### src/rtl/mult_commute_checker.sv
// Commutativity checker: two shift-add multiplier lanes compute a*b and b*a
// in parallel; their products and cycle counts are compared and errors tallied.

module ShiftAddLane #(
  parameter int WIDTH      = 4,
  parameter int CONST_TIME = 1
) (
  input  logic               clk,
  input  logic               rst,
  input  logic               load,
  input  logic [WIDTH-1:0]   mplierIn,
  input  logic [WIDTH-1:0]   mcandIn,
  output logic [2*WIDTH-1:0] acc,
  output logic [WIDTH:0]     count,
  output logic               busy
);

  logic [2*WIDTH-1:0] mcand;
  logic [WIDTH-1:0]   mplier;
  logic               lastCycle;

  // Early-exit lanes stop once the bits still to be consumed are all zero.
  always_comb begin
    lastCycle = 1'b0;
    if (CONST_TIME != 0)
      lastCycle = (count == (WIDTH+1)'(WIDTH-1));
    else
      lastCycle = (mplier[WIDTH-1:1] == '0);
  end

  always_ff @(posedge clk) begin
    if (rst) begin
      acc    <= '0;
      mcand  <= '0;
      mplier <= '0;
      count  <= '0;
      busy   <= 1'b0;
    end else if (load) begin
      acc    <= '0;
      mcand  <= {{WIDTH{1'b0}}, mcandIn};
      mplier <= mplierIn;
      count  <= '0;
      busy   <= 1'b1;
    end else if (busy) begin
      if (mplier[0])
        acc <= acc + mcand;
      mcand  <= mcand << 1;
      mplier <= mplier >> 1;
      count  <= count + 1'b1;
      if (lastCycle)
        busy <= 1'b0;
    end
  end

endmodule


### config.mk
export PLATFORM = ihp-sg13g2
export DESIGN_NAME = ShiftAddLane
export DESIGN_NICKNAME = d
export VERILOG_FILES = /design/src/rtl/mult_commute_checker.sv
export SDC_FILE = /design/constraint.sdc
export NUM_CORES = 1
export LEC_CHECK = 0
export ABC_AREA = 1
export ABC_CLOCK_PERIOD_IN_PS = 1700
export BUFFER_PORTS_ARGS = -buffer_cell sg13g2_buf_2
export CORE_MARGIN = 20
export CORE_UTILIZATION = 45
export DETAILED_ROUTE_END_ITERATION = 8
export PLACE_DENSITY_LB_ADDON = 0.05
export SETUP_SLACK_MARGIN = 0.3
export SKIP_CTS_REPAIR_TIMING = 1
export SYNTH_ARGS = -nofsm -noshare
export SYNTH_HDL_FRONTEND = slang
export SYNTH_SLANG_ARGS = --single-unit
### constraint.sdc
create_clock -name clk -period 1.7 [get_ports clk]
set_input_delay 0.17 -clock clk [delete_from_list [all_inputs] [get_ports clk]]
set_output_delay 0.17 -clock clk [all_outputs]
set_load 0.05 [all_outputs]
==> results of run 1 <==
==> metal layers <==
layer | track usage [%] | up-vias
Metal1 | - | 611
Metal2 | 12.0 | 431
Metal3 | 7.47 | 2
Metal4 | 0 | 0
Metal5 | 0 | -
==> per-stage QoR <==
step | hold WS (ps) | utilization [%] | worst slack [ps] | instance area, um2 | std cells
finish | 139 | 58.6 | 461 | 2910 | 208
CTS | 134 | 58.6 | 461 | 2910 | 208
global placement | 292 | 56.9 | 549 | 2830 | 201
detailed placement | 298 | 56.9 | 481 | 2830 | 201
global route | 136 | 58.6 | 354 | 2910 | 208
floorplan | 223 | - | 420 | 2600 | 176
==> cells in the mapped netlist, drive strengths merged <==
cell    count  area [um2]
a21oi      20         187
a221oi      2        29.0
a22oi       2        21.7
and3        2        25.4
buf         4        29.0
dfrbpq     26        1270
inv        15        81.6
nand2      27         240
nand3       3        27.2
nor2       10        76.2
nor2b       1        9.07
nor3        6        54.4
nor4        1        10.9
o21ai      19         172
tiehi       1        7.26
xnor2       6        87.1
xor2        6        87.1
==> worst reg2reg max path, delay by kind of cell, from the launching register on <==
| family | cells | stage delay [ps] |
|---|---|---|
| AOI/OAI and AO/OA | 2 | 210 |
| DFF | 1 | 230 |
| and+or+nand+nor | 12 | 700 |
==> final timing paths <==
| path | startpoint | to | slack [ps] | cells after the start |
|---|---|---|---|---|
| worst max-delay path | mcand[0] | acc[7] | 460 | 14 |
| worst min-delay path | rst | mcand[1] | 140 | 2 |
| worst max register to register | mcand[0] | acc[7] | 460 | 14 |
| worst min register to register | count[4] | count[4] | 310 | 1 |
==> report_power, final <==
group          internal (uW)  switching (uW)  total (uW)
Combinational           27.4            52.5        80.0
Sequential               850            12.5         863
Clock                    112             131         243
Total                    990             196        1190
==> logic make-up (layout without fill, tap and decap cells) <==
family / Yosys count / after routing
and+or+nand+nor: 50 / 50
buffers and inverters: 19 / 51
AOI/OAI and AO/OA: 43 / 43
DFF: 26 / 26
xor gates and xnor gates: 12 / 12
other: 1 / 26
==> sequential cells by signal (all words and copies together) (netlist names) <==
register  flops
count         5
mplier        4
acc           8
mcand         8
busy          1
==> cell type report <==
cell class              count  area share, %
flip-flops and latches     26           43.8
multi-input cells         105           35.3
repair buffers             29           8.73
tie cells                  26           6.49
inverters                  15           2.81
clock buffers               5           2.50
clock inverters             2          0.374
==> results.sh, run 1 <==
export IMPL_status="complete, no violations"
export IMPL_drt_iter0_drc=38
export IMPL_worst_clock_skew_ps=1.56
export IMPL_period_share_pct=72.9
export IMPL_cp_arrival_ps=1320
export IMPL_n_fill_cell=291
export IMPL_worst_pin_slew_ps=306
export IMPL_fmaxAchievable_ghz=0.807
export IMPL_synth_comb_area_leader="simple AND/OR/NAND/NOR gates"
export IMPL_hold_class="primary input to register"
export IMPL_portBuffers=24
export IMPL_taps=0
export IMPL_drive_gt1_share_pct=20.7
export IMPL_start_util_pct=48.7
export IMPL_cts_tree="built"
export IMPL_die_x_um=113
export IMPL_crit_slowest_cell="dfrbpq_1"
export IMPL_seq_area_mm2=0.00127
export IMPL_grt_pass1_wl_um=6550
export IMPL_clkLatencyLatePin_ps=200
export IMPL_antenna_found_initial=0
export IMPL_grt_max_degree=9
export IMPL_syn_to_final_growth_pct=20.3
export IMPL_total_power_uw=1190
export IMPL_grt_pass1_vias=1132
export IMPL_antenna_left=0
export IMPL_cpLargestDelayFamily="simple AND/OR/NAND/NOR gates"
export IMPL_viasPerCell=5.02
export IMPL_final_cell_mix="dfrbpq_1, tiehi, buf_2, o21ai_1, a21oi_1"
export IMPL_cts_path_max_buffers=2
export IMPL_cp_max_fo=5
export IMPL_cellPowerDensity_mw_per_mm2=408
export IMPL_drc=0
export IMPL_cts_htree_levels=2
export IMPL_drv_fanout=0
export IMPL_gp_congestion=0.496
export IMPL_max_stage_delay_ps=230
export IMPL_wl_metal2_um=2250
export IMPL_grt_overflow=0
export IMPL_ys_seq_area_share_pct=52.7
export IMPL_worstSetupPathType="register to register"
export IMPL_antenna_diode_count=0
export IMPL_endpoint_kind="register"
export IMPL_synth_seq_cells=26
export IMPL_vias=1044
export IMPL_cap_viol_max_count=0
export IMPL_synth_xor_area_share_pct=7.20
export IMPL_row_count=18
export IMPL_avgSynthCellArea_um2=16.0
export IMPL_metal4_length_um=5
export IMPL_leakage_uw=0.138
export IMPL_coreArea_mm2=0.00496
export IMPL_dp_hpwl_um=3140
export IMPL_root_buffer="buf_4"
export IMPL_synth_cells=151
export IMPL_vdd_drop_max_uv=3580
export IMPL_syn_area_mm2=0.00242
export IMPL_synth_simple_area_share_pct=18.3
export IMPL_setup_violations_final=0
export IMPL_route_top_layer_used="Metal4"
export IMPL_wl_per_cell_um=18.8
export IMPL_min_period_ps=1240
export IMPL_rsz0062_at_grt="no"
export IMPL_dr_wl_metal3_um=1650
export IMPL_die_h_um=113
export IMPL_multiInputGateArea_mm2=0.00103
export IMPL_final_nets=219
export IMPL_cp_cell_sequence="nand2_2 -> o21ai_1 -> nand2_1 -> nand2_2 -> nand2_2 -> nand2_2 -> nand2_2 -> nand2_2 -> nand2_2 -> nand2_2 -> nand2_2 -> nand3_1 -> nand2_2 -> a21oi_2"
export IMPL_worstPathRequired_ps=1780
export IMPL_startpoint_type="register"
export IMPL_synth_mux_area_share_pct=0
export IMPL_die_area_mm2=0.0128
export IMPL_io_pins=25
export IMPL_hold_viol_final=0
export IMPL_clkSlewWorstSetupHoldPaths_ps=50
export IMPL_max_slew_margin_rel_pct=87.8
export IMPL_ys_types=20
export IMPL_clkSinkCount=26
export IMPL_gr_usage_all_layers_pct=4.72
export IMPL_crit_buf_inv=0
export IMPL_slew_viol_final=0
export IMPL_routed_wl_um=3910
export IMPL_synth_compound_area_share_pct=17.0
export IMPL_tns_ps=0
export IMPL_numCtsBuffers=5
export IMPL_drt_pass1_iterations=4
export IMPL_ys_warn_count=1
export IMPL_cp_common_cell="nand2_2"
(Power assumes the default switching activity.)
==> inputs of run 2 (changes only) <==
- ABC_AREA: 1 -> 0
- ABC_CLOCK_PERIOD_IN_PS: 1700 -> 1150
- clock period: 1.7 -> 1.15 ns (I/O delays scaled with it)
==> results.sh, run 2 <==
export IMPL_taps=0
export IMPL_synth_xor_area_share_pct=7.29
export IMPL_clkSlewWorstSetupHoldPaths_ps=50
export IMPL_final_cells=255
export IMPL_gp_congestion=0.492
export IMPL_synth_compound_area_share_pct=15.5
export IMPL_design_area_mm2=0.00345
export IMPL_drc=0
export IMPL_seqPwrFrac_pct=70.7
export IMPL_die_area_mm2=0.0141
export IMPL_syn_to_final_growth_pct=23.6
export IMPL_coreArea_mm2=0.00591
export IMPL_period_share_pct=99.9
export IMPL_grt_pass1_wl_um=8370
export IMPL_synth_area_leader_cell="dfrbpq_1"
export IMPL_antenna_found_initial=0
export IMPL_cap_viol_max_count=0
export IMPL_rsz0062_at_grt="yes"
export IMPL_clkLatencyLatePin_ps=200
export IMPL_syn_area_mm2=0.00279
export IMPL_grt_pass1_vias=1385
export IMPL_placed_area_mm2=0.00325
export IMPL_io_pins=25
export IMPL_top_regs="acc: 8 flops, mcand: 8 flops, count: 5 flops"
export IMPL_numCtsBuffers=5
export IMPL_ys_seq_area_share_pct=45.7
export IMPL_synth_top_area_share_pct=45.7
export IMPL_drv_fanout=0
export IMPL_final_nets=265
export IMPL_clockPowerShare_pct=21.9
export IMPL_synth_mux_area_share_pct=0.651
export IMPL_worstSetupPathType="register to register"
export IMPL_leakage_uw=0.168
export IMPL_worstPathRequired_ps=1230
export IMPL_vias=1390
export IMPL_switching_share_pct=16.9
export IMPL_clkSinkCount=26
export IMPL_vdd_drop_max_uv=4470
export IMPL_final_cell_mix="a21oi_1, tiehi, buf_2, nor2_1, buf_1"
export IMPL_cellPowerDensity_mw_per_mm2=515
export IMPL_root_buffer="buf_4"
export IMPL_netSwitchingPower_uw=300
export IMPL_dp_hpwl_um=4120
export IMPL_min_period_ps=1150
export IMPL_synthTopCellsByCount="a21oi_1, dfrbpq_1, nor2_1"
export IMPL_worst_clock_skew_ps=4.62
export IMPL_drt_pass1_iterations=4
export IMPL_grt_max_degree=9
export IMPL_cts_path_max_buffers=2
export IMPL_tns_ps=0
export IMPL_antenna_diode_count=0
export IMPL_comb_power_share_pct=7.4
export IMPL_endpoint_kind="register"
export IMPL_drive_gt1_share_pct=20.4
export IMPL_synthFlopType="dfrbpq_1"
export IMPL_avgSynthCellArea_um2=15.1
export IMPL_row_count=20
export IMPL_cp_max_fo=4
export IMPL_startpoint_type="register"
export IMPL_cts_htree_levels=2
export IMPL_die_x_um=119
export IMPL_synth_area_leaders="dfrbpq_1, a21oi_1, nor2_1"
export IMPL_synth_seq_cells=26
export IMPL_ys_types=29
export IMPL_fmaxAchievable_ghz=0.870
export IMPL_synth_comb_area_leader="simple AND/OR/NAND/NOR gates"
export IMPL_gr_usage_all_layers_pct=5.32
export IMPL_die_h_um=119
export IMPL_dp_cells=244
export IMPL_ys_warn_count=1
export IMPL_worst_pin_slew_ps=185
export IMPL_synth_cells=185
export IMPL_cp_arrival_ps=1230
export IMPL_drt_iter0_drc=106
export IMPL_wl_per_cell_um=20.8
export IMPL_routed_wl_um=5310
export IMPL_utilization_pct=58.3
export IMPL_cts_tree="built"
export IMPL_p_int_uw=1480
export IMPL_hold_viol_final=0
export IMPL_portBuffers=24
export IMPL_max_slew_margin_rel_pct=92.6
export IMPL_start_util_pct=47.1
export IMPL_viasPerCell=5.45
export IMPL_synth_simple_area_share_pct=25.8
export IMPL_grt_overflow=0
export IMPL_status="complete, no violations"
export IMPL_antenna_left=0
export IMPL_hold_class="primary input to register"
export IMPL_setup_violations_final=0
export IMPL_slew_viol_final=0
[run 2: path summary, 6_finish.rpt]
kind / start / to / slack (ps) / cells after the start
max: acc[0] / acc[5] / 1 / 7
max reg2reg: acc[0] / acc[5] / 1 / 7
min reg2reg: count[4] / count[4] / 340 / 2
min: rst / busy / 70 / 2
[run 2: cell type report]
cell class	count	area (um2)
Fill cell	336	2470
Multi-Input combinational cell	141	1400
Sequential cell	26	1290
Timing Repair Buffer	47	437
Tie cell	26	189
Clock buffer	6	79.8
Inverter	7	38.1
Clock inverter	2	10.9
[run 2: per-stage QoR]
stage,setup WS (ps),hold WS [ps],power [uW]
floorplan,24.1,233,1360
global placement,68.2,265,1380
detailed placement,4.25,274,1390
CTS,-21.2,58.3,1770
global route,-81.0,64.1,1830
finish,1.07,65.7,1780
[run 2: cells by family (layout without fill, tap and decap cells)]
kind of cell              Yosys count  in the layout
DFF                                26             26
AOI/OAI and AO/OA                  44             44
xor gates and xnor gates           14             14
and+or+nand+nor                    82             82
other                               1             26
muxes                               1              1
buffers and inverters              17             62
[run 2: per-layer routing]
metal / track usage, % / routed length (um) / vias to the layer above / share of wire [%]
Metal5: 0 / 0 / - / 0
Metal4: 0 / 173 / 0 / 3.3
Metal3: 7.85 / 2090 / 27 / 39
Metal2: 14.2 / 3050 / 600 / 57
Metal1: - / - / 763 / -
[run 2: power by group through the flow]
stage | registers [uW] | logic (uW) | clock network, uW
2_1_floorplan | 1280 | 76.3 | 0
3_3_place_gp | 1270 | 113 | 0
3_5_place_dp | 1270 | 115 | 0
4_1_cts | 1250 | 116 | 404
5_1_grt | 1260 | 146 | 433
6_report | 1260 | 131 | 389
[run 2: critical path: stages, from the launching register on]
cell and delay (ps):
dfrbpq_2 210, a22oi_1 150, nor2_2 80, a221oi_1 170, buf_2 130, xnor2_1 80
or3_1 140, a21oi_1 70
==> inputs of run 3 (changes only) <==
- BUFFER_PORTS_ARGS: -buffer_cell sg13g2_buf_2 -> default
- DONT_BUFFER_PORTS: default -> 1
- PLACE_DENSITY: default -> 0.61
- PLACE_DENSITY_LB_ADDON: 0.05 -> default
==> results.sh, run 3 (synthesis gave the netlist of run 2 again) <==
export IMPL_taps=0
export IMPL_start_util_pct=47.1
export IMPL_crit_slowest_cell="dfrbpq_2"
export IMPL_hold_viol_final=0
export IMPL_worst_pin_slew_ps=248
export IMPL_cp_arrival_ps=1270
export IMPL_grt_pass1_wl_um=7880
export IMPL_min_period_ps=1190
export IMPL_max_slew_margin_rel_pct=90.1
export IMPL_io_pins=25
export IMPL_portBuffers=0
export IMPL_drt_pass1_iterations=4
export IMPL_final_nets=252
export IMPL_violations="max-fanout violations, negative setup slack"
export IMPL_antenna_found_initial=0
export IMPL_syn_to_final_growth_pct=19.1
export IMPL_cp_cell_sequence="a22oi_1 -> nor2_2 -> a221oi_1 -> buf_2 -> xnor2_1 -> or3_1 -> a21oi_2"
export IMPL_rsz0062_at_grt="yes"
export IMPL_holdWs_ps=15.7
export IMPL_die_area_mm2=0.0141
export IMPL_use_metal3_pct=7.60
export IMPL_coreArea_mm2=0.00591
export IMPL_hold_class="primary input to register"
export IMPL_grt_util_metal2_pct=12.8
export IMPL_startpoint_type="register"
export IMPL_clkLatencyLatePin_ps=200
export IMPL_root_buffer="buf_4"
export IMPL_r2r_cells=7
export IMPL_grt_max_degree=20
export IMPL_setup_ws_ps=-40.9
export IMPL_utilization_pct=56.1
export IMPL_period_share_pct=104
export IMPL_hold_depth=2
export IMPL_top_regs="acc: 8 flops, mcand: 8 flops, count: 5 flops"
export IMPL_clkSinkCount=26
export IMPL_grt_pass1_vias=1275
export IMPL_min_from="load"
export IMPL_gr_usage_all_layers_pct=4.93
export IMPL_vdd_drop_max_uv=5990
export IMPL_max_stage_delay_ps=210
export IMPL_cp_max_fo=4
export IMPL_dp_hpwl_um=3630
export IMPL_worst_clock_skew_ps=8.06
export IMPL_drt_iter0_drc=61
export IMPL_final_cell_mix="tiehi, buf_1, nor2_1, a21oi_1, nand2_1"
export IMPL_fmaxAchievable_ghz=0.840
export IMPL_cts_tree="built"
export IMPL_n_fill_cell=343
export IMPL_cts_htree_levels=2
export IMPL_wl_per_cell_um=20.8
export IMPL_status="complete, but fails checks"
export IMPL_routed_wl_um=5040
export IMPL_numCtsBuffers=5
export IMPL_worstPathRequired_ps=1220
export IMPL_drive_gt1_share_pct=15.3
export IMPL_drc=0
export IMPL_worstSetupPathType="register to register"
export IMPL_design_area_mm2=0.00332
export IMPL_clkSlewWorstSetupHoldPaths_ps=50
export IMPL_setup_violations_final=4
export IMPL_reg2reg_to="acc[5]"
export IMPL_rr_startpoint="acc[1]"
export IMPL_cap_viol_max_count=0
export IMPL_reg2reg_slack_ps=-40
export IMPL_die_x_um=119
export IMPL_die_h_um=119
export IMPL_grt_overflow=0
export IMPL_antenna_left=0
export IMPL_cellPowerDensity_mw_per_mm2=525
export IMPL_leakage_uw=0.174
export IMPL_cts_path_max_buffers=2
export IMPL_placed_area_mm2=0.00306
export IMPL_antenna_diode_count=0
export IMPL_grtUsagemetal4_pct=0
export IMPL_viasPerCell=5.64
export IMPL_gp_congestion=0.489
export IMPL_endpoint_kind="register"
export IMPL_tns_ps=-75.1
export IMPL_slew_viol_final=0
export IMPL_min_to="busy"
export IMPL_row_count=20
export IMPL_vias=1364
export IMPL_grt_busiest_layer="Metal2"
export IMPL_drv_fanout=1
run 3: cell types whose count changed in the layout (fill, tap and decap cells not counted), sizes merged:
cell         change
dlygate4sd3      +1
buf             -14
run 3: layout make-up:
| cell class | instances | area, um2 | area share, % |
|---|---|---|---|
| multi-input cells | 141 | 1420 | 42.9 |
| flip-flops and latches | 26 | 1290 | 39.0 |
| repair buffers | 34 | 285 | 8.58 |
| tie cells | 26 | 189 | 5.68 |
| clock buffers | 6 | 79.8 | 2.40 |
| inverters | 7 | 38.1 | 1.15 |
| clock inverters | 2 | 10.9 | 0.328 |
run 3: routing by layer:
metal	vias to the layer above	share of wire [%]	routed length, um
Metal5	-	0	0
Metal4	0	2.5	128
Metal3	30	42	2100
Metal2	599	56	2810
Metal1	735	-	-
run 3: worst max path at each step:
stage          startpoint     end  cells after the start
2_1_floorplan      acc[0]  acc[6]                      6
3_3_place_gp       acc[1]  acc[6]                      6
3_5_place_dp       acc[1]  acc[7]                      6
4_1_cts            acc[1]  acc[7]                      6
5_1_grt            acc[1]  acc[5]                      7
6_report           acc[1]  acc[5]                      7
run 3: where the power goes:
part           total (uW)  switching [uW]  internal, uW
Combinational        99.2            60.7          38.4
Sequential           1260            15.5          1240
Clock                 384             208           176
Total                1740             284          1460
run 3: through the flow:
step,power [uW],setup slack [ps],instances
floorplan,1360,24.1,210
global placement,1360,53.0,224
detailed placement,1360,-3.58,224
CTS,1740,-15.9,232
global route,1800,-116,242
finish,1740,-40.9,242
run 3: critical path: cells and delay by family (launching register included):
kind	cells	cell delay, ps
and+or+nand+nor	2	250
AOI/OAI and AO/OA	3	420
xor gates and xnor gates	1	80
buffers and inverters	1	130
DFF	1	210
